This design was run with modified .lib files in place of the original ASAP7 PDK's. Gate delays, capacitances and power were changed (see the excerpt below), so these are not the results of the original ASAP7. The PDK's .lef, .gds and wire RC files are unchanged.

### src/rtl/btn_debounce_multi.sv
// -----------------------------------------------------------------------------
// btn_debounce_multi
//   N-channel push-button debouncer with press/release edge pulses and optional
//   auto-repeat. Each raw input is polarity-normalised, passed through a 2-FF
//   synchroniser, then must disagree with its debounced level for STABLE_CNT
//   consecutive en ticks before the level flips.
//
// Ports
//   clk            in   1     system clock, rising edge
//   rst_n          in   1     asynchronous reset, active low
//   en             in   1     sampling tick; counters advance only when en=1
//   btn            in   N_CH  raw asynchronous button inputs
//   level          out  N_CH  debounced pressed state
//   press          out  N_CH  1-clk pulse on a debounced 0->1 flip
//   release_pulse  out  N_CH  1-clk pulse on a debounced 1->0 flip
//                             ('release' is a reserved word in SystemVerilog)
//   rpt            out  N_CH  1-clk auto-repeat pulse while held (0 if REPEAT_EN=0)
// -----------------------------------------------------------------------------
module btn_debounce_multi #(
    parameter int unsigned N_CH           = 4,
    parameter int unsigned CNT_W          = 16,
    parameter int unsigned STABLE_CNT     = 50000,
    parameter int unsigned BTN_ACTIVE_LOW = 0,
    parameter int unsigned REPEAT_EN      = 0,
    parameter int unsigned HOLD_TICKS     = 500,
    parameter int unsigned REPEAT_TICKS   = 100
) (
    input  logic            clk,
    input  logic            rst_n,
    input  logic            en,
    input  logic [N_CH-1:0] btn,
    output logic [N_CH-1:0] level,
    output logic [N_CH-1:0] press,
    output logic [N_CH-1:0] release_pulse,
    output logic [N_CH-1:0] rpt
);

    localparam logic [CNT_W-1:0] STABLE_LAST = CNT_W'(STABLE_CNT - 1);
    localparam logic [CNT_W-1:0] HOLD_LAST   = CNT_W'(HOLD_TICKS - 1);
    localparam logic [CNT_W-1:0] REPEAT_LAST = CNT_W'(REPEAT_TICKS - 1);

    logic [N_CH-1:0]  pressed_c;
    logic [N_CH-1:0]  sync1_q;
    logic [N_CH-1:0]  sync2_q;
    logic [CNT_W-1:0] cnt_q [N_CH];
    logic [CNT_W-1:0] cnt_d [N_CH];
    logic [CNT_W-1:0] hc_q  [N_CH];
    logic [CNT_W-1:0] hc_d  [N_CH];
    logic [N_CH-1:0]  first_done_q;
    logic [N_CH-1:0]  first_done_d;
    logic [N_CH-1:0]  level_d;
    logic [N_CH-1:0]  press_d;
    logic [N_CH-1:0]  release_d;
    logic [N_CH-1:0]  rpt_d;

    // Invert before the synchroniser so reset (all zeros) always means "not pressed".
    assign pressed_c = (BTN_ACTIVE_LOW != 0) ? ~btn : btn;

    // Debounce and auto-repeat next-state logic, one independent slice per channel.
    always_comb begin
        cnt_d        = cnt_q;
        hc_d         = hc_q;
        first_done_d = first_done_q;
        level_d      = level;
        press_d      = '0;
        release_d    = '0;
        rpt_d        = '0;
        for (int i = 0; i < int'(N_CH); i++) begin
            if (sync2_q[i] == level[i]) begin
                cnt_d[i] = '0;
            end else if (en) begin
                if (cnt_q[i] == STABLE_LAST) begin
                    cnt_d[i]     = '0;
                    level_d[i]   = sync2_q[i];
                    press_d[i]   = sync2_q[i];
                    release_d[i] = ~sync2_q[i];
                end else begin
                    cnt_d[i] = cnt_q[i] + CNT_W'(1);
                end
            end

            // Hold counter only runs from the first en tick after the press edge;
            // a release flip on the same edge wins over any threshold hit.
            if ((REPEAT_EN == 0) || !level[i] || release_d[i]) begin
                hc_d[i]         = '0;
                first_done_d[i] = 1'b0;
            end else if (en) begin
                if (!first_done_q[i] && (hc_q[i] == HOLD_LAST)) begin
                    rpt_d[i]        = 1'b1;
                    hc_d[i]         = '0;
                    first_done_d[i] = 1'b1;
                end else if (first_done_q[i] && (hc_q[i] == REPEAT_LAST)) begin
                    rpt_d[i] = 1'b1;
                    hc_d[i]  = '0;
                end else begin
                    hc_d[i] = hc_q[i] + CNT_W'(1);
                end
            end
        end
    end

    // State and output registers.
    always_ff @(posedge clk or negedge rst_n) begin
        if (!rst_n) begin
            sync1_q       <= '0;
            sync2_q       <= '0;
            level         <= '0;
            press         <= '0;
            release_pulse <= '0;
            rpt           <= '0;
            first_done_q  <= '0;
            for (int i = 0; i < int'(N_CH); i++) begin
                cnt_q[i] <= '0;
                hc_q[i]  <= '0;
            end
        end else begin
            sync1_q       <= pressed_c;
            sync2_q       <= sync1_q;
            level         <= level_d;
            press         <= press_d;
            release_pulse <= release_d;
            rpt           <= rpt_d;
            first_done_q  <= first_done_d;
            for (int i = 0; i < int'(N_CH); i++) begin
                cnt_q[i] <= cnt_d[i];
                hc_q[i]  <= hc_d[i];
            end
        end
    end

endmodule

### config.mk
export PLATFORM = asap7
export DESIGN_NAME = btn_debounce_multi
export DESIGN_NICKNAME = d
export VERILOG_FILES = /design/src/rtl/btn_debounce_multi.sv
export SDC_FILE = /design/constraint.sdc
export NUM_CORES = 1
export LEC_CHECK = 0
export BC_NLDM_LIB_FILES = /design/modified/asap7sc7p5t_AO_RVT_FF_nldm_211120.lib /design/modified/asap7sc7p5t_INVBUF_RVT_FF_nldm_220122.lib /design/modified/asap7sc7p5t_OA_RVT_FF_nldm_211120.lib /design/modified/asap7sc7p5t_SIMPLE_RVT_FF_nldm_211120.lib /design/modified/asap7sc7p5t_SEQ_RVT_FF_nldm_220123.lib
export BUFFER_PORTS_ARGS = -buffer_cell BUFx3_ASAP7_75t_R
export CORE_ASPECT_RATIO = 1.75
export CORE_UTILIZATION = 30
export CORNER = BC
export DETAILED_ROUTE_END_ITERATION = 8
export HOLD_SLACK_MARGIN = 12.0
export PLACE_DENSITY = 0.5
export RECOVER_POWER = 100
export SLEW_MARGIN = 0
export SYNTH_ARGS = -nofsm -noshare
export SYNTH_HDL_FRONTEND = slang
export SYNTH_SLANG_ARGS = --single-unit
### constraint.sdc
# times in ps, capacitances in fF
create_clock -name clk -period 563 [get_ports clk]
set_clock_uncertainty 15 [all_clocks]
set_input_delay 84.45 -clock clk [delete_from_list [all_inputs] [get_ports clk]]
set_output_delay 84.45 -clock clk [all_outputs]
set_load 1 [all_outputs]
### asap7_excerpts/config.mk
# Some lines of asap7/config.mk
# The design's config.mk overrides what is set with ?=.
export DONT_USE_CELLS          = *x1p*_ASAP7* *xp*_ASAP7*
export DONT_USE_CELLS          += SDF* ICG*
export PLACE_DENSITY ?= 0.60
export MIN_ROUTING_LAYER       ?= M2
export MIN_CLK_ROUTING_LAYER   ?= M4
export MAX_ROUTING_LAYER       ?= M7
### asap7_excerpts/tech.lef
# Some lines of asap7/lef/asap7_tech_1x_201209.lef
LAYER M1
  TYPE ROUTING ;
  DIRECTION VERTICAL ;
  PITCH 0.036 ;
  WIDTH 0.018 ;
END M1
LAYER M2
  TYPE ROUTING ;
  DIRECTION HORIZONTAL ;
  WIDTH 0.018 ;
  PITCH 0.045 0.036 ;
END M2
LAYER M3
  TYPE ROUTING ;
  DIRECTION VERTICAL ;
  PITCH 0.036 ;
  WIDTH 0.018 ;
END M3
LAYER M4
  TYPE ROUTING ;
  DIRECTION HORIZONTAL ;
  PITCH 0.048 ;
  WIDTH 0.024 ;
END M4
LAYER M5
  TYPE ROUTING ;
  DIRECTION VERTICAL ;
  PITCH 0.048 ;
  WIDTH 0.024 ;
END M5
LAYER M6
  TYPE ROUTING ;
  DIRECTION HORIZONTAL ;
  PITCH 0.064 ;
  WIDTH 0.032 ;
END M6
LAYER M7
  TYPE ROUTING ;
  DIRECTION VERTICAL ;
  PITCH 0.064 ;
  WIDTH 0.032 ;
  TYPE ROUTING ;
  DIRECTION VERTICAL ;
END M7
# Some lines of asap7/lef/asap7sc7p5t_28_R_1x_220121a.lef
SITE asap7sc7p5t
  CLASS CORE ;
  SIZE 0.054 BY 0.270 ;
END asap7sc7p5t
### asap7_excerpts/setRC.tcl
# Some lines of asap7/setRC.tcl
# Resistance in kohm and capacitance in fF, per um of wire. Final timing uses extracted values instead.
set_layer_rc -layer M2 -resistance 4.62311E-02 -capacitance 1.84542E-01
set_layer_rc -layer M3 -resistance 3.63251E-02 -capacitance 1.53955E-01
set_layer_rc -layer M4 -resistance 2.03083E-02 -capacitance 1.89434E-01
set_layer_rc -layer M5 -resistance 1.93005E-02 -capacitance 1.71593E-01
set_layer_rc -layer M6 -resistance 1.18619E-02 -capacitance 1.76146E-01
set_layer_rc -layer M7 -resistance 1.25311E-02 -capacitance 1.47030E-01
set_wire_rc -signal -resistance 3.23151E-02 -capacitance 1.73323E-01
set_wire_rc -clock -resistance 5.13971E-02 -capacitance 1.44549E-01
### asap7_excerpts/modified/cells.lib
/* modified .lib: these are not the original PDK's values */
/* Excerpt of the modified library that the flow read. Cells: for some kinds of gate, the type with
   the most instances after synthesis (run 1). Some cells of the worst setup path after synthesis
   (run 1) are included. Some of that path's arcs have their delay table, with only the index points
   near the path's slews and loads. The other tables are samples, cut to their first index points.
   All files have the units and conditions of the first. Everything else is left out. */
/* /design/modified/asap7sc7p5t_AO_RVT_FF_nldm_211120.lib (modified) */
library (asap7sc7p5t_AO_RVT_FF_nldm_211120) {
  delay_model : table_lookup;
  capacitive_load_unit (1,ff);
  leakage_power_unit : "1pW";
  time_unit : "1ps";
  voltage_unit : "1V";
  nom_voltage : 0.77;
  lu_table_template (delay_template_7x7_x1) {
    variable_1 : input_net_transition;
    variable_2 : total_output_net_capacitance;
  }
  cell (AO21x1_ASAP7_75t_R) {
    area : 0.08748;
    leakage_power () {
      value : 118.102;
    }
    pin (Y) {
      direction : output;
      function : "(A1 * A2) + (B)";
      timing () {
        related_pin : "A1";
        timing_sense : positive_unate;
        timing_type : combinational;
        cell_rise (delay_template_7x7_x1) {
          index_1 ("5, 10, 20");
          index_2 ("0.72, 1.44, 2.88");
          values ( \
            "13.9052, 16.4704, 21.0651", \
            "14.8953, 17.4647, 22.0533", \
            "16.5346, 19.151, 23.7884" \
          );
        }
      }
    }
    pin (A1) {
      direction : input;
      capacitance : 0.502206;
    }
    pin (A2) {
      direction : input;
      capacitance : 0.51368;
    }
    pin (B) {
      direction : input;
      capacitance : 0.513915;
    }
  }
}
/* /design/modified/asap7sc7p5t_INVBUF_RVT_FF_nldm_220122.lib (modified) */
library (asap7sc7p5t_INVBUF_RVT_FF_nldm_211120) {
  lu_table_template (delay_template_7x7_x1) {
    variable_1 : input_net_transition;
    variable_2 : total_output_net_capacitance;
  }
  cell (BUFx2_ASAP7_75t_R) {
    area : 0.0729;
    leakage_power () {
      value : 169.608;
    }
    pin (Y) {
      direction : output;
      function : "A";
      timing () {
        related_pin : "A";
        timing_sense : positive_unate;
        timing_type : combinational;
        cell_rise (delay_template_7x7_x1) {
          index_1 ("5, 10");
          index_2 ("1.44, 2.88");
          values ( \
            "17.7095, 20.9012", \
            "19.8375, 23.021" \
          );
        }
      }
    }
    pin (A) {
      direction : input;
      capacitance : 0.588583;
    }
  }
  cell (INVx1_ASAP7_75t_R) {
    area : 0.04374;
    leakage_power () {
      value : 31.3116;
    }
    pin (Y) {
      direction : output;
      function : "!A";
      timing () {
        related_pin : "A";
        timing_sense : negative_unate;
        timing_type : combinational;
        cell_rise (delay_template_7x7_x1) {
          index_1 ("5, 10");
          index_2 ("0.72, 1.44, 2.88");
          values ( \
            "9.62687, 13.2874, 20.4552", \
            "12.3664, 16.4044, 23.5399" \
          );
        }
      }
    }
    pin (A) {
      direction : input;
      capacitance : 0.786273;
    }
  }
}
/* /design/modified/asap7sc7p5t_OA_RVT_FF_nldm_211120.lib (modified) */
library (asap7sc7p5t_OA_RVT_FF_nldm_211120) {
  lu_table_template (delay_template_7x7_x1) {
    variable_1 : input_net_transition;
    variable_2 : total_output_net_capacitance;
  }
  cell (OAI21x1_ASAP7_75t_R) {
    area : 0.11664;
    leakage_power () {
      value : 127.289;
    }
    pin (Y) {
      direction : output;
      function : "(!A1 * !A2) + (!B)";
      timing () {
        related_pin : "A1";
        timing_sense : negative_unate;
        timing_type : combinational;
        cell_rise (delay_template_7x7_x1) {
          index_1 ("5, 10");
          index_2 ("0.72, 1.44, 2.88");
          values ( \
            "10.5213, 13.1653, 18.2809", \
            "12.5987, 15.2013, 20.3325" \
          );
        }
      }
    }
    pin (A1) {
      direction : input;
      capacitance : 1.21443;
    }
    pin (A2) {
      direction : input;
      capacitance : 1.05734;
    }
    pin (B) {
      direction : input;
      capacitance : 1.35131;
    }
  }
}
/* /design/modified/asap7sc7p5t_SIMPLE_RVT_FF_nldm_211120.lib (modified) */
library (asap7sc7p5t_SIMPLE_RVT_FF_nldm_250407) {
  lu_table_template (delay_template_7x7) {
    variable_1 : input_net_transition;
    variable_2 : total_output_net_capacitance;
  }
  power_lut_template (power_template_7x7) {
    variable_1 : input_transition_time;
    variable_2 : total_output_net_capacitance;
  }
  cell (AND2x2_ASAP7_75t_R) {
    area : 0.08748;
    pin (Y) {
      direction : output;
      function : "(A * B)";
      timing () {
        related_pin : "B";
        timing_sense : positive_unate;
        timing_type : combinational;
        cell_rise (delay_template_7x7) {
          index_1 ("10, 20");
          index_2 ("1.44, 2.88");
          values ( \
            "21.61, 24.9857", \
            "25.2099, 28.5838" \
          );
        }
      }
    }
    pin (A) {
      direction : input;
      capacitance : 0.463732;
    }
    pin (B) {
      direction : input;
      capacitance : 0.473149;
    }
  }
  cell (AND3x1_ASAP7_75t_R) {
    area : 0.08748;
    cell_leakage_power : 88.3408;
    leakage_power () {
      value : 88.3408;
    }
    pin (Y) {
      direction : output;
      function : "(A * B * C)";
      internal_power () {
        related_pin : "C";
        rise_power (power_template_7x7) {
          index_1 ("5, 10, 20");
          index_2 ("0.72, 1.44, 2.88");
          values ( \
            "0.304185, 0.312446, 0.322414", \
            "0.295215, 0.303387, 0.313386", \
            "0.286894, 0.292239, 0.301147" \
          );
        }
      }
    }
    pin (A) {
      direction : input;
      capacitance : 0.535724;
    }
    pin (B) {
      direction : input;
      capacitance : 0.502207;
    }
    pin (C) {
      direction : input;
      capacitance : 0.529242;
    }
  }
  cell (NAND2x1_ASAP7_75t_R) {
    area : 0.08748;
    cell_leakage_power : 64.2601;
    leakage_power () {
      value : 64.2601;
    }
    pin (Y) {
      direction : output;
      function : "(!A) + (!B)";
      timing () {
        related_pin : "A";
        timing_sense : negative_unate;
        timing_type : combinational;
        cell_rise (delay_template_7x7) {
          index_1 ("5, 10, 20");
          index_2 ("0.72, 1.44, 2.88");
          values ( \
            "14.0364, 17.6605, 24.7052", \
            "17.0031, 20.6488, 27.7415", \
            "22.2527, 26.5905, 33.9628" \
          );
        }
      }
    }
    pin (A) {
      direction : input;
      capacitance : 1.0574;
    }
    pin (B) {
      direction : input;
      capacitance : 1.05894;
    }
  }
  cell (NOR2x1_ASAP7_75t_R) {
    area : 0.08748;
    cell_leakage_power : 79.8188;
    leakage_power () {
      value : 79.8188;
    }
    pin (Y) {
      direction : output;
      function : "(!A * !B)";
      timing () {
        related_pin : "A";
        timing_sense : negative_unate;
        timing_type : combinational;
        cell_rise (delay_template_7x7) {
          index_1 ("5, 10");
          index_2 ("0.72, 1.44");
          values ( \
            "11.3263, 14.4797", \
            "13.3608, 16.6148" \
          );
        }
      }
    }
    pin (A) {
      direction : input;
      capacitance : 0.827974;
    }
    pin (B) {
      direction : input;
      capacitance : 0.839184;
    }
  }
  cell (OR3x1_ASAP7_75t_R) {
    area : 0.08748;
    cell_leakage_power : 69.8944;
    leakage_power () {
      value : 69.8944;
    }
    pin (Y) {
      direction : output;
      function : "(A) + (B) + (C)";
    }
    pin (A) {
      direction : input;
      capacitance : 0.562178;
    }
    pin (B) {
      direction : input;
      capacitance : 0.527341;
    }
    pin (C) {
      direction : input;
      capacitance : 0.55579;
    }
  }
  cell (OR4x2_ASAP7_75t_R) {
    area : 0.11664;
    pin (Y) {
      direction : output;
      function : "(A) + (B) + (C) + (D)";
      timing () {
        related_pin : "A";
        timing_sense : positive_unate;
        timing_type : combinational;
        cell_fall (delay_template_7x7) {
          index_1 ("40, 80");
          index_2 ("1.44, 2.88, 5.76");
          values ( \
            "70.2723, 76.4611, 86.3068", \
            "86.936, 93.2528, 103.261" \
          );
        }
      }
      timing () {
        related_pin : "C";
        timing_sense : positive_unate;
        timing_type : combinational;
        cell_fall (delay_template_7x7) {
          index_1 ("10, 20, 40");
          index_2 ("1.44, 2.88");
          values ( \
            "60.5605, 66.7522", \
            "63.8291, 70.0183", \
            "70.2118, 76.4133" \
          );
        }
      }
    }
    pin (A) {
      direction : input;
      capacitance : 0.56498;
    }
    pin (B) {
      direction : input;
      capacitance : 0.528014;
    }
    pin (C) {
      direction : input;
      capacitance : 0.526047;
    }
    pin (D) {
      direction : input;
      capacitance : 0.541555;
    }
  }
  cell (TIEHIx1_ASAP7_75t_R) {
    area : 0.04374;
    cell_leakage_power : 1.47889;
    leakage_power () {
      value : 1.47889;
    }
    pin (H) {
      direction : output;
      function : "1";
    }
  }
  cell (XOR2x2_ASAP7_75t_R) {
    area : 0.16038;
    cell_leakage_power : 227.117;
    leakage_power () {
      value : 227.117;
    }
    pin (Y) {
      direction : output;
      function : "(A * !B) + (!A * B)";
      timing () {
        related_pin : "B";
        timing_sense : non_unate;
        timing_type : combinational;
        cell_rise (delay_template_7x7) {
          index_1 ("20, 40");
          index_2 ("1.44, 2.88, 5.76");
          values ( \
            "41.1108, 44.9148, 51.3983", \
            "47.5326, 51.3196, 57.7947" \
          );
        }
      }
      internal_power () {
        related_pin : "B";
        rise_power (power_template_7x7) {
          index_1 ("5, 10, 20");
          index_2 ("1.44, 2.88, 5.76");
          values ( \
            "1.48335, 1.49884, 1.5244", \
            "1.46931, 1.48793, 1.50815", \
            "1.46135, 1.47882, 1.50148" \
          );
        }
      }
    }
    pin (A) {
      direction : input;
      capacitance : 1.10537;
    }
    pin (B) {
      direction : input;
      capacitance : 1.20073;
    }
  }
}
/* /design/modified/asap7sc7p5t_SEQ_RVT_FF_nldm_220123.lib (modified) */
library (asap7sc7p5t_SEQ_RVT_FF_nldm_220123) {
  lu_table_template (delay_template_7x7) {
    variable_1 : input_net_transition;
    variable_2 : total_output_net_capacitance;
  }
  power_lut_template (passive_power_template_7x1) {
    variable_1 : input_transition_time;
  }
  cell (DFFASRHQNx1_ASAP7_75t_R) {
    area : 0.37908;
    leakage_power () {
      value : 228.805;
    }
    pin (QN) {
      direction : output;
      function : "IQN";
      timing () {
        related_pin : "CLK";
        timing_sense : non_unate;
        timing_type : rising_edge;
        cell_fall (delay_template_7x7) {
          index_1 ("5, 10, 20");
          index_2 ("2.88, 5.76");
          values ( \
            "94.9159, 114.471", \
            "98.0378, 117.588", \
            "103.731, 123.282" \
          );
        }
      }
    }
    pin (CLK) {
      direction : input;
      capacitance : 0.467931;
      internal_power () {
        when : "(!D * !RESETN * !SETN * !QN)";
        rise_power (passive_power_template_7x1) {
          index_1 ("5, 10");
          values ( \
            "0.39471, 0.388999" \
          );
        }
      }
    }
    pin (D) {
      direction : input;
      capacitance : 0.579789;
    }
    pin (RESETN) {
      direction : input;
      capacitance : 0.746705;
    }
    pin (SETN) {
      direction : input;
      capacitance : 1.08295;
    }
    ff (IQN,IQNN) {
      clear : "!SETN";
      clocked_on : "CLK";
      next_state : "!D";
      preset : "!RESETN";
    }
  }
}
The following results are with the modified .lib, not the original.
Use of the excerpt's cells after synthesis (run 1)
{"cell_type": "DFFASRHQNx1", "count": 84, "area_um2": 31.843}
{"cell_type": "INVx1", "count": 48, "area_um2": 2.100}
{"cell_type": "AND3x1", "count": 38, "area_um2": 3.324}
{"cell_type": "AND2x2", "count": 29, "area_um2": 2.537}
{"cell_type": "OR3x1", "count": 28, "area_um2": 2.449}
{"cell_type": "NAND2x1", "count": 23, "area_um2": 2.012}
{"cell_type": "XOR2x2", "count": 19, "area_um2": 3.047}
{"cell_type": "NOR2x1", "count": 14, "area_um2": 1.225}
{"cell_type": "BUFx2", "count": 14, "area_um2": 1.021}
{"cell_type": "OAI21x1", "count": 13, "area_um2": 1.516}
{"cell_type": "AO21x1", "count": 12, "area_um2": 1.050}
{"cell_type": "OR4x2", "count": 5, "area_um2": 0.583}
{"cell_type": "TIEHIx1", "count": 1, "area_um2": 0.044}
{"cell_type": "other types (19)", "count": 92, "area_um2": 10.760}
{"cell_type": "total", "count": 420, "area_um2": 63.510}

Worst setup path after synthesis (run 1), arc by arc
Ideal clock, no wire load.
{"block": "synth_path_start", "kind": "register to register", "launch_clk_at_ps": 0.0}
{"cell_type": "DFFASRHQNx1", "pins": "CLK to QN", "edges": "rise to fall", "input_slew_ps": 0.0, "load_fF": 3.53, "arc_delay_ps": 96.2}
{"cell_type": "OR4x2", "pins": "A to Y", "edges": "fall to fall", "input_slew_ps": 60.7, "load_fF": 4.43, "arc_delay_ps": 90.5}
{"cell_type": "OR4x2", "pins": "D to Y", "edges": "fall to fall", "input_slew_ps": 39.2, "load_fF": 3.35, "arc_delay_ps": 76.6}
{"cell_type": "OR4x2", "pins": "C to Y", "edges": "fall to fall", "input_slew_ps": 34.3, "load_fF": 1.73, "arc_delay_ps": 69.6}
{"cell_type": "XOR2x2", "pins": "B to Y", "edges": "fall to rise", "input_slew_ps": 26.0, "load_fF": 0.47, "arc_delay_ps": 40.5}
{"cell_type": "AND2x2", "pins": "B to Y", "edges": "rise to rise", "input_slew_ps": 10.3, "load_fF": 0.58, "arc_delay_ps": 19.7}
{"block": "synth_capture", "arrival_ps": 393.1, "t_required_ps": 517.9, "path_slack_ps": 124.8}

The following results are with the modified .lib, not the original.
==> key figures, run 1 <==
Routing
  – DR vias/cell: 5.95
  – Vias: 4,034
  – Residual DRC count: 0
  – WL/cell: 1.67 microns
  – Routed Antenna Nets: 0
  – Routed WL: 1130 microns
  – DRT iter0 DRCs: 101
  – TritonRoute pass-1 iters: 2

Clock tree
  – Post-CTS Setup Bufs: 0
  – Maximum clock insertion buffer count: 2
  – # H-tree levels: 3
  – TritonCTS Buffers: 9
  – Clk Latency, worst-skew pair: 70 ps
  – # hold bufs at CTS: 9
  – TritonCTS sink count: 84
  – CTS resizes: 0
  – CTS tree: built
  – CTS Root Buffer Type: BUFx4
  – Clock transition at path regs: 28 ps

Floorplan
  – Die area: 276 sq um
  – Starting Density: 30.7%
  – Die width: 13.0 microns
  – Core Region: 207 sq um
  – Rows: 70
  – Die H: 21.2 microns
  – IO Pins: 23

STA
  – Slew headroom: 23.7%
  – Count of final setup violators: 0
  – Post-layout min period: 467 ps
  – Share of the clock period used by the worst path: 83.0%
  – Fmax: 2.14 GHz
  – Setup_tns: 0 ps
  – Final Hold Vio Count: 0
  – Slew Limit Fails: 0
  – Worst Tran Pin Value: 244 ps
  – RSZ-0062 raised after global routing: false

Synth
  – Gate Count Post-Synth: 420
  – YS warnings: 1
  – Seq/Total Area, Yosys: 50.1%
  – Yosys cell types: 32
  – Post-synth top area cell: DFFASRHQNx1
  – Synthesized flop and latch total: 84
  – Ranking of synthesized cells by area: DFFASRHQNx1 (50%), AND3x1 (5.2%), XOR2x2 (4.8%), AND2x2 (4.0%), OR3x1 (3.9%)
  – Post-synth top area share: 50.1%
  – Post-Syn Area per Cell: 0.151 sq um
  – Synthesized area: 63.5 sq um

Placed design
  – Port Buffers: 18
  – Hpwl dp: 804 microns
  – Placer Congestion: 0.521

Worst setup path
  – Startpoint types: flip-flop
  – CP cell instances: OR4x1 > OR4x2 > OR4x2 > XOR2x2 > AND2x2
  – R2R depth: 5
  – FF-to-FF Start: cnt_q[0]$_DFFE_PN0P_
  – Required time worst endpoint: 592 ps
  – Reg-to-reg slack, setup: 96 ps
  – Crit Reg-Reg Endpoint: cnt_q[9]$_DFFE_PN0P_
  – CP max FO: 8
  – CP Data Arrival Time: 497 ps
  – Most used cell, CP: OR4x2
  – Slowest stage cell, crit path: DFFASRHQNx1
  – Crit path max-delay family: simple AND/OR/NAND/NOR gates
  – CP Buf/Inv Count: 0
  – Crit Path Category: reg -> reg
  – Critical Path Sink Type: flip-flop
  – Largest stage delay, worst path: 113 ps

Hold path
  – Worst Hold Launch: btn[3]
  – Hold Path Class: in -> reg
  – Hold path depth: 3
  – Hold EP: sync1_q[3]$_DFF_PN0_

Flow run
  – Max cap viols: 0

Layout
  – Fraction of layout cells with a size suffix above 1: 26.6%
  – Commonest non-fill, non-tap cells in the layout: DFFASRHQNx1 (84), TIEHIx1 (84), INVx1 (48), AND3x1 (38), BUFx2 (32)
  – Net count, final: 541
  – ANT cells: 0
  – Reg area: 31.8 sq um
  – Fillers: 1,039
  – Area taken by multi-input logic gates: 28.4 sq um
  – Layout area overhead: 17.1%
  – Post-layout utilization of the core: 35.9%

GRT
  – Vias in the first global route: 3,877
  – Largest net degree at the start of global routing: 56
  – Gr usage total: 5.20%
  – Grt total ovfl: 0
  – Global-route wire length before repair: 1840 microns

Pwr
  – Worst VDD drop: 1.69 mV
  – Power Dens Cells: 4680 nW/um^2
  – P_leak: 42.5 nW

Run status
  – Outcome: finished, final reports clean
## power by group
part           total [mW]  internal [mW]  switching, mW
clock               0.152         0.0738         0.0781
combinational      0.0323         0.0126         0.0197
sequential          0.164          0.159        0.00479
total               0.348          0.245          0.103
## cells in the mapped netlist, drive strengths merged
library cell,instances
OR3,29
AO211,1
AO32,2
OA211,3
AO221,1
XOR2,19
OR2,16
XNOR2,15
AO21,12
NAND2,23
NOR2,15
TIEHI,1
AND2,29
OR4,25
AND4,6
OA31,1
OR5,12
OAI21,13
AND5,3
TIELO,1
BUF,15
AOI211,1
INV,48
AND3,38
OA21,6
DFFASRHQN,84
AOI21,1
## final cells by class
cell class	instances	share of cell area [%]
clock buffer	11	2.06
clock inverter	4	0.372
inverter	48	2.82
multi-input combinational	271	38.1
sequential	84	42.8
tap	140	5.49
tie	88	5.18
timing repair buffer	32	3.14
## registers in the layout, indices dropped and copies added, names as in the netlist
signal	flops
cnt_q	64
sync1_q	4
release_pulse	4
sync2_q	4
level	4
press	4
## worst reg2reg max path: cells and delay by family (launching register included)
| family | cells | stage delay, ps |
|---|---|---|
| flops | 1 | 113 |
| xor+xnor | 1 | 41 |
| simple gates | 4 | 274 |
## metrics by stage
| step | hold slack, ps | area (sq um) | std cells | power (mW) | worst slack, ps |
|---|---|---|---|---|---|
| floorplan | 35.1 | 67.3 | 506 | 0.193 | 125 |
| global placement | 52.3 | 72.1 | 652 | 0.200 | 107 |
| detailed placement | 52.9 | 72.1 | 652 | 0.200 | 101 |
| CTS | 12.3 | 74.6 | 676 | 0.352 | 99.5 |
| global route | 13.7 | 74.4 | 678 | 0.360 | 85.5 |
| finish | 18.3 | 74.4 | 678 | 0.348 | 95.5 |
## worst max path at each step
stage	from	end	cells past startpoint	slack [ps]
final	cnt_q[0]$_DFFE_PN0P_	cnt_q[9]$_DFFE_PN0P_	5	96
after global routing	cnt_q[0]$_DFFE_PN0P_	cnt_q[9]$_DFFE_PN0P_	5	86
after CTS	cnt_q[0]$_DFFE_PN0P_	cnt_q[9]$_DFFE_PN0P_	5	99
after detailed placement	en	cnt_q[10]$_DFFE_PN0P_	7	101
after global placement	en	cnt_q[10]$_DFFE_PN0P_	7	107
after floorplan	cnt_q[0]$_DFFE_PN0P_	cnt_q[9]$_DFFE_PN0P_	5	125
## per-layer routing
layer	vias up	routed length [microns]	global-route usage, %
M7	-	0	0
M6	0	0	0
M5	0	28	1.86
M4	25	53	1.29
M3	126	661	12.0
M2	2319	390	9.84
M1	1564	-	-
## logic make-up (layout without fill, tap and decap cells)
family,count (synthesis),in the layout,synth area share (%)
buffers and inverters,63,95,5.05
AND/OR/NAND/NOR,196,196,28.8
AO/OA/AOI/OAI,41,41,7.32
other,2,88,0.138
flip-flops,84,84,50.1
XOR/XNOR,34,34,8.59
(Power assumes the default switching activity.)
==> inputs of run 2 (changes only) <==
--- a/config.mk
+++ b/config.mk
@@ -5,6 +5,7 @@
 export SDC_FILE = /design/constraint.sdc
 export NUM_CORES = 1
 export LEC_CHECK = 0
+export ABC_AREA = 1
 export BC_NLDM_LIB_FILES = /design/modified/asap7sc7p5t_AO_RVT_FF_nldm_211120.lib /design/modified/asap7sc7p5t_INVBUF_RVT_FF_nldm_220122.lib /design/modified/asap7sc7p5t_OA_RVT_FF_nldm_211120.lib /design/modified/asap7sc7p5t_SIMPLE_RVT_FF_nldm_211120.lib /design/modified/asap7sc7p5t_SEQ_RVT_FF_nldm_220123.lib
 export BUFFER_PORTS_ARGS = -buffer_cell BUFx3_ASAP7_75t_R
 export CORE_ASPECT_RATIO = 1.75
@@ -12,7 +13,7 @@
 export CORNER = BC
 export DETAILED_ROUTE_END_ITERATION = 8
 export HOLD_SLACK_MARGIN = 12.0
-export PLACE_DENSITY = 0.5
+export PLACE_DENSITY = 0.51
 export RECOVER_POWER = 100
 export SLEW_MARGIN = 0
 export SYNTH_ARGS = -nofsm -noshare
==> constraint.sdc (replaced) <==
# times in ps, capacitances in fF
create_clock -name clk -period 420 [get_ports clk]
set_clock_uncertainty 15 [all_clocks]
set_input_delay 63 -clock clk [delete_from_list [all_inputs] [get_ports clk]]
set_output_delay 63 -clock clk [all_outputs]
set_load 1 [all_outputs]
The following results are with the modified .lib, not the original.
==> run 2 against run 1 <==
  * The flow now finishes with violations (slew limit)
  * Design area increased by 18%
  * Global-route usage increased by 0.78 points
  * Sequential share of layout area decreased by 6.5 points
  * First-iteration DRC count increased by 15%
  * Die area increased by 17%
  * Clock power increased by 24%
  * Wire length increased by 32%
  * Total power increased by 30%
  * Setup slack got worse by 57 ps
  * Non-clock buffer count increased by 9
  * Critical endpoint is now cnt_q[59]$_DFFE_PN0P_
  * Combinational power increased by 45%
  * Largest cell class is now multi-input gates
==> key figures, run 2 <==
Pwr
  – Final Power: 451 uW
  – P_leak: 52.6 nW
  – Worst VDD drop: 1.48 mV
  – Power Dens Cells: 5150 nW/um^2

Clock tree
  – CTS tree: built
  – CTS Root Buffer Type: BUFx4
  – Clock transition at path regs: 28 ps
  – # H-tree levels: 3
  – TritonCTS sink count: 84
  – Clk Latency, worst-skew pair: 71 ps
  – Maximum clock insertion buffer count: 2
  – TritonCTS Buffers: 9

STA
  – Final Hold Vio Count: 0
  – Slew Limit Fails: 25
  – Worst Tran Pin Value: 328 ps
  – Fmax: 2.62 GHz
  – Setup_tns: 0 ps
  – Count of final setup violators: 0
  – RSZ-0062 raised after global routing: false
  – Share of the clock period used by the worst path: 90.9%
  – Post-layout min period: 382 ps
  – Slew headroom: -2.46%

Synth
  – Dominant synthesized flop cell: DFFASRHQNx1
  – Post-synth top area share: 41.9%
  – Synthesized area: 76.0 sq um
  – Seq/Total Area, Yosys: 41.9%
  – Yosys cell types: 34
  – Post-synth top area cell: DFFASRHQNx1
  – Synth async-reset ratio: 100%
  – Synthesized flop and latch total: 84
  – Synth cell count leaders: DFFASRHQNx1 (84), INVx1 (79), NOR2x1 (65)
  – Gate Count Post-Synth: 553
  – Post-Syn Area per Cell: 0.137 sq um
  – Top-count cell post-synth: DFFASRHQNx1
  – YS warnings: 1
  – Ranking of synthesized cells by area: DFFASRHQNx1 (42%), NOR2x1 (7.5%), AND3x1 (6.6%), AND2x2 (5.6%), AOI21x1 (5.2%)

GRT
  – Largest net degree at the start of global routing: 73
  – Gr usage total: 5.97%
  – Vias in the first global route: 5,070
  – Grt total ovfl: 0
  – Global-route wire length before repair: 2430 microns

Placed design
  – Placed Area: 85.0 sq um
  – Port Buffers: 18
  – Hpwl dp: 1130 microns
  – Placer Congestion: 0.534
  – Placed insts: 801

Layout
  – Commonest non-fill, non-tap cells in the layout: DFFASRHQNx1 (84), TIEHIx1 (84), INVx1 (80), NOR2x1 (67), AND3x1 (58)
  – Net count, final: 686
  – Layout area overhead: 15.3%
  – Max FFs per register: 64
  – ANT cells: 0
  – Fraction of layout cells with a size suffix above 1: 24.0%
  – Design area: 87.6 sq um
  – Finished Layout Cells: 838
  – Post-layout utilization of the core: 35.1%
  – Largest Register: cnt_q
  – Fillers: 1,263

Worst setup path
  – CP Data Arrival Time: 414 ps
  – CP max FO: 8
  – Most used cell, CP: NAND2x1
  – Required time worst endpoint: 452 ps
  – Crit Path Category: reg -> reg
  – Critical Path Sink Type: flip-flop
  – Largest stage delay, worst path: 114 ps
  – Slowest stage cell, crit path: DFFASRHQNx1
  – CP cell instances: XOR2x2 > NAND2x1 > AND2x2 > NAND2x1 > AND3x2
  – Startpoint types: flip-flop

Hold path
  – Hold Path Class: in -> async

Floorplan
  – Core Region: 249 sq um
  – Die H: 23.1 microns
  – Starting Density: 30.5%
  – Rows: 77
  – Die width: 14.0 microns
  – Die area: 323 sq um
  – IO Pins: 23

Routing
  – DRT iter0 DRCs: 116
  – Residual DRC count: 0
  – DR vias/cell: 6.00
  – Routed WL: 1500 microns
  – TritonRoute pass-1 iters: 3
  – WL/cell: 1.78 microns
  – Vias: 5,028
  – Routed Antenna Nets: 0

Run status
  – Outcome: finished, violations left
  – Violated checks: slew limit

Flow run
  – Max cap viols: 0
## run 2: cell count changes after synthesis, moves of 14 or more
| cell | before | now |
|---|---|---|
| XNOR2x2 | 15 | 1 |
| NOR2x1 | 14 | 65 |
| AND3x1 | 38 | 57 |
| AOI21x1 | 1 | 34 |
| AND2x2 | 29 | 49 |
| OR4x1 | 20 | 0 |
| INVx1 | 48 | 79 |
| OR3x1 | 28 | 0 |
## run 2: per-layer routing
layer,GRT usage [%],up-vias,routed length (microns)
M7,0,-,0
M6,0,0,0
M5,2.27,0,38
M4,1.35,21,66
M3,14.3,162,888
M2,10.7,2879,502
M1,-,1966,-
## run 2: critical path, delay by kind of cell (launching register included)
kind | cells | cell delay, ps
simple gates | 4 | 161
xor+xnor | 1 | 65
flops | 1 | 114
## run 2: path summary, 6_finish.rpt
path                                      start                          to  slack [ps]  cells past startpoint
hold reg to reg            sync1_q[2]$_DFF_PN0_        sync2_q[2]$_DFF_PN0_          53                      1
max in group asynchronous                 rst_n  release_pulse[1]$_DFF_PN0_         239                      5
setup / recovery           sync2_q[0]$_DFF_PN0_       cnt_q[59]$_DFFE_PN0P_          38                      5
setup reg to reg           sync2_q[0]$_DFF_PN0_       cnt_q[59]$_DFFE_PN0P_          38                      5
min in group clk                             en        level[0]$_DFFE_PN0P_          26                      4
hold / removal                            rst_n        sync2_q[0]$_DFF_PN0_          25                      5
## run 2: kinds of logic after synthesis
kind of cell	Yosys count	share of synthesized area [%]
AOI/OAI and AO/OA	109	18.0
xor gates and xnor gates	12	2.53
buffers and inverters	96	6.26
DFF	84	41.9
other	2	0.115
and+or+nand+nor	250	31.2
## run 2: report_power, final
| part | internal (mW) | switching, mW |
|---|---|---|
| logic | 0.0149 | 0.0320 |
| clock network | 0.0752 | 0.112 |
| registers | 0.212 | 0.00379 |
| total | 0.302 | 0.148 |
## run 2: layout make-up
cell class,instances,area [sq um],area share [%]
multi-input combinational,371,39.0,44.5
sequential,84,31.8,36.4
tap,154,4.49,5.13
tie,88,3.85,4.40
inverter,84,3.78,4.31
timing repair buffer,41,3.02,3.45
clock buffer,10,1.15,1.32
clock inverter,6,0.452,0.516
## run 2: through the flow
step,hold WS (ps),setup slack (ps)
after floorplan,13.7,103
after global placement,42.6,32.2
after detailed placement,42.4,27.8
after CTS,15.5,63.8
after global routing,20.6,29.2
final,25.3,38.2
## run 2: what timing repair did
| action | 4_1_cts | 5_1_grt |
|---|---|---|
| hold endpoints to repair | 80 | 0 |
| hold buffers | 21 | 0 |
| setup buffers | 0 | 0 |
==> inputs of run 3 (changes only) <==
--- a/config.mk
+++ b/config.mk
@@ -9,11 +9,11 @@
 export BC_NLDM_LIB_FILES = /design/modified/asap7sc7p5t_AO_RVT_FF_nldm_211120.lib /design/modified/asap7sc7p5t_INVBUF_RVT_FF_nldm_220122.lib /design/modified/asap7sc7p5t_OA_RVT_FF_nldm_211120.lib /design/modified/asap7sc7p5t_SIMPLE_RVT_FF_nldm_211120.lib /design/modified/asap7sc7p5t_SEQ_RVT_FF_nldm_220123.lib
 export BUFFER_PORTS_ARGS = -buffer_cell BUFx3_ASAP7_75t_R
 export CORE_ASPECT_RATIO = 1.75
-export CORE_UTILIZATION = 30
+export CORE_UTILIZATION = 52
 export CORNER = BC
 export DETAILED_ROUTE_END_ITERATION = 8
 export HOLD_SLACK_MARGIN = 12.0
-export PLACE_DENSITY = 0.51
+export PLACE_DENSITY = 0.77
 export RECOVER_POWER = 100
 export SLEW_MARGIN = 0
 export SYNTH_ARGS = -nofsm -noshare
==> constraint.sdc (replaced) <==
# times in ps, capacitances in fF
create_clock -name clk -period 420 [get_ports clk]
set_clock_uncertainty 15 [all_clocks]
set_input_delay 63 -clock clk [delete_from_list [all_inputs] [get_ports clk]]
set_output_delay 63 -clock clk [all_outputs]
set_load 2 [all_outputs]
The following results are with the modified .lib, not the original.
==> run 3 against run 2 <==
  * Sequential share of layout area grew 0.47 points
  * Via count shrank 0.14%
  * The run now ends clean
  * Total power grew 4.9%
  * Hold slack lost 10 ps
  * Largest cell class unchanged
  * Setup slack gained 8.1 ps
  * Critical path depth grew 1
  * Cell count shrank 5.3%
  * Clock power grew 12%
==> key figures, run 3 (same netlist as run 2, synthesis figures left out) <==
Run status
  – Outcome: finished, final reports clean

Pwr
  – Sequential share of power: 45.7%
  – Worst VDD drop: 3.03 mV
  – Int Pwr: 337 uW
  – Clock share of power: 44.6%
  – Final Power: 473 uW
  – Switch share: 28.7%
  – P_leak: 53.2 nW
  – NetSw: 135 uW
  – Power Dens Cells: 5470 nW/um^2
  – Comb pwr share: 9.8%

Hold path
  – Hold Path Class: in -> reg
  – Hold path depth: 4
  – Hold EP: sync1_q[0]$_DFF_PN0_
  – Worst Hold Launch: btn[0]

Placed design
  – Port Buffers: 18
  – Placer Congestion: 0.565
  – Hpwl dp: 1010 microns

Routing
  – WL/cell: 1.67 microns
  – DR vias/cell: 6.32
  – TritonRoute pass-1 iters: 4
  – DRT iter0 DRCs: 49
  – Routed WL: 1330 microns
  – Routed Antenna Nets: 0
  – Vias: 5,021
  – Residual DRC count: 0

STA
  – Final Hold Vio Count: 0
  – Slew Limit Fails: 0
  – Share of the clock period used by the worst path: 89.0%
  – Slew headroom: 15.5%
  – RSZ-0062 raised after global routing: false
  – Post-layout min period: 374 ps
  – Hold Slack: 15.3 ps
  – Worst Tran Pin Value: 270 ps
  – Count of final setup violators: 0
  – Fmax: 2.68 GHz
  – Setup_tns: 0 ps

Clock tree
  – Post-CTS Setup Bufs: 0
  – Clock transition at path regs: 26 ps
  – # H-tree levels: 3
  – TritonCTS Buffers: 9
  – Maximum clock insertion buffer count: 2
  – CTS resizes: 0
  – CTS tree: built
  – TritonCTS sink count: 84
  – Clk Latency, worst-skew pair: 68 ps
  – CTS Root Buffer Type: BUFx4
  – # hold bufs at CTS: 16

Worst setup path
  – Critical Path Sink Type: flip-flop
  – Crit Reg-Reg Endpoint: cnt_q[15]$_DFFE_PN0P_
  – CP Data Arrival Time: 404 ps
  – Startpoint types: flip-flop
  – Required time worst endpoint: 450 ps
  – FF-to-FF Start: cnt_q[0]$_DFFE_PN0P_
  – Crit Path Category: reg -> reg
  – CP max FO: 7
  – Reg-to-reg slack, setup: 46 ps
  – R2R depth: 6

Floorplan
  – IO Pins: 23
  – Die width: 11.1 microns
  – Core Region: 142 sq um
  – Die H: 18.0 microns
  – Die area: 200 sq um
  – Rows: 58
  – Starting Density: 53.5%

Layout
  – Max FFs per register: 64
  – Layout area overhead: 13.8%
  – Largest Register: cnt_q
  – ANT cells: 0
  – Fraction of layout cells with a size suffix above 1: 23.3%
  – Commonest non-fill, non-tap cells in the layout: DFFASRHQNx1 (84), TIEHIx1 (84), INVx1 (80), NOR2x1 (67), AND3x1 (58)
  – Net count, final: 681

GRT
  – Vias in the first global route: 4,765
  – Global-route wire length before repair: 2210 microns
  – Grt total ovfl: 0
  – Largest net degree at the start of global routing: 62
  – Gr usage total: 8.46%

Flow run
  – Max cap viols: 0
[run 3: worst max path at each step]
stage / from / to / slack [ps]
floorplan: cnt_q[6]$_DFFE_PN0P_ / cnt_q[15]$_DFFE_PN0P_ / 103
detailed placement: en / cnt_q[38]$_DFFE_PN0P_ / 43
CTS: cnt_q[0]$_DFFE_PN0P_ / cnt_q[15]$_DFFE_PN0P_ / 69
finish: cnt_q[0]$_DFFE_PN0P_ / cnt_q[15]$_DFFE_PN0P_ / 46
global route: cnt_q[0]$_DFFE_PN0P_ / cnt_q[15]$_DFFE_PN0P_ / 34
global placement: en / cnt_q[38]$_DFFE_PN0P_ / 49
[run 3: routing by layer]
| layer | global-route usage [%] | up-vias | wire, microns |
|---|---|---|---|
| M6 | 0 | 0 | 0 |
| M7 | 0 | - | 0 |
| M3 | 20.0 | 181 | 791 |
| M5 | 2.83 | 0 | 35 |
| M4 | 1.29 | 31 | 67 |
| M2 | 16.5 | 2854 | 431 |
| M1 | - | 1955 | - |
[run 3: layout make-up]
cell class,instances,area [sq um]
fillers,813,55.6
multi-input cells,371,39.0
flip-flops and latches,84,31.8
tie cells,88,3.85
inverters,84,3.78
well taps,116,3.38
repair buffers,36,2.71
clock buffers,13,1.78
clock inverters,2,0.131
[run 3: metrics by stage]
| stage | util, % | instance area [sq um] | instances | setup WS, ps |
|---|---|---|---|---|
| after floorplan | - | 79.7 | 639 | 103 |
| after global placement | 59.0 | 83.9 | 762 | 48.9 |
| after detailed placement | 59.0 | 83.9 | 762 | 43.0 |
| after CTS | 61.2 | 87.0 | 793 | 68.6 |
| after global routing | 60.9 | 86.5 | 794 | 34.0 |
| final | 60.9 | 86.5 | 794 | 46.3 |
[run 3: critical path, stage by stage (launching register included)]
cell	delay, ps
DFFASRHQNx1	109
NOR2x1	63
NAND2x2	56
NOR2x2	29
NAND2x1	44
OAI21x1	18
OAI21x1	16
[run 3: power groups by stage]
stage | logic, mW | registers (mW) | clock network [mW]
4_1_cts | 0.0464 | 0.216 | 0.213
3_3_place_gp | 0.0424 | 0.223 | 0
2_1_floorplan | 0.0336 | 0.222 | 0
6_report | 0.0461 | 0.216 | 0.211
3_5_place_dp | 0.0430 | 0.223 | 0
5_1_grt | 0.0491 | 0.216 | 0.221
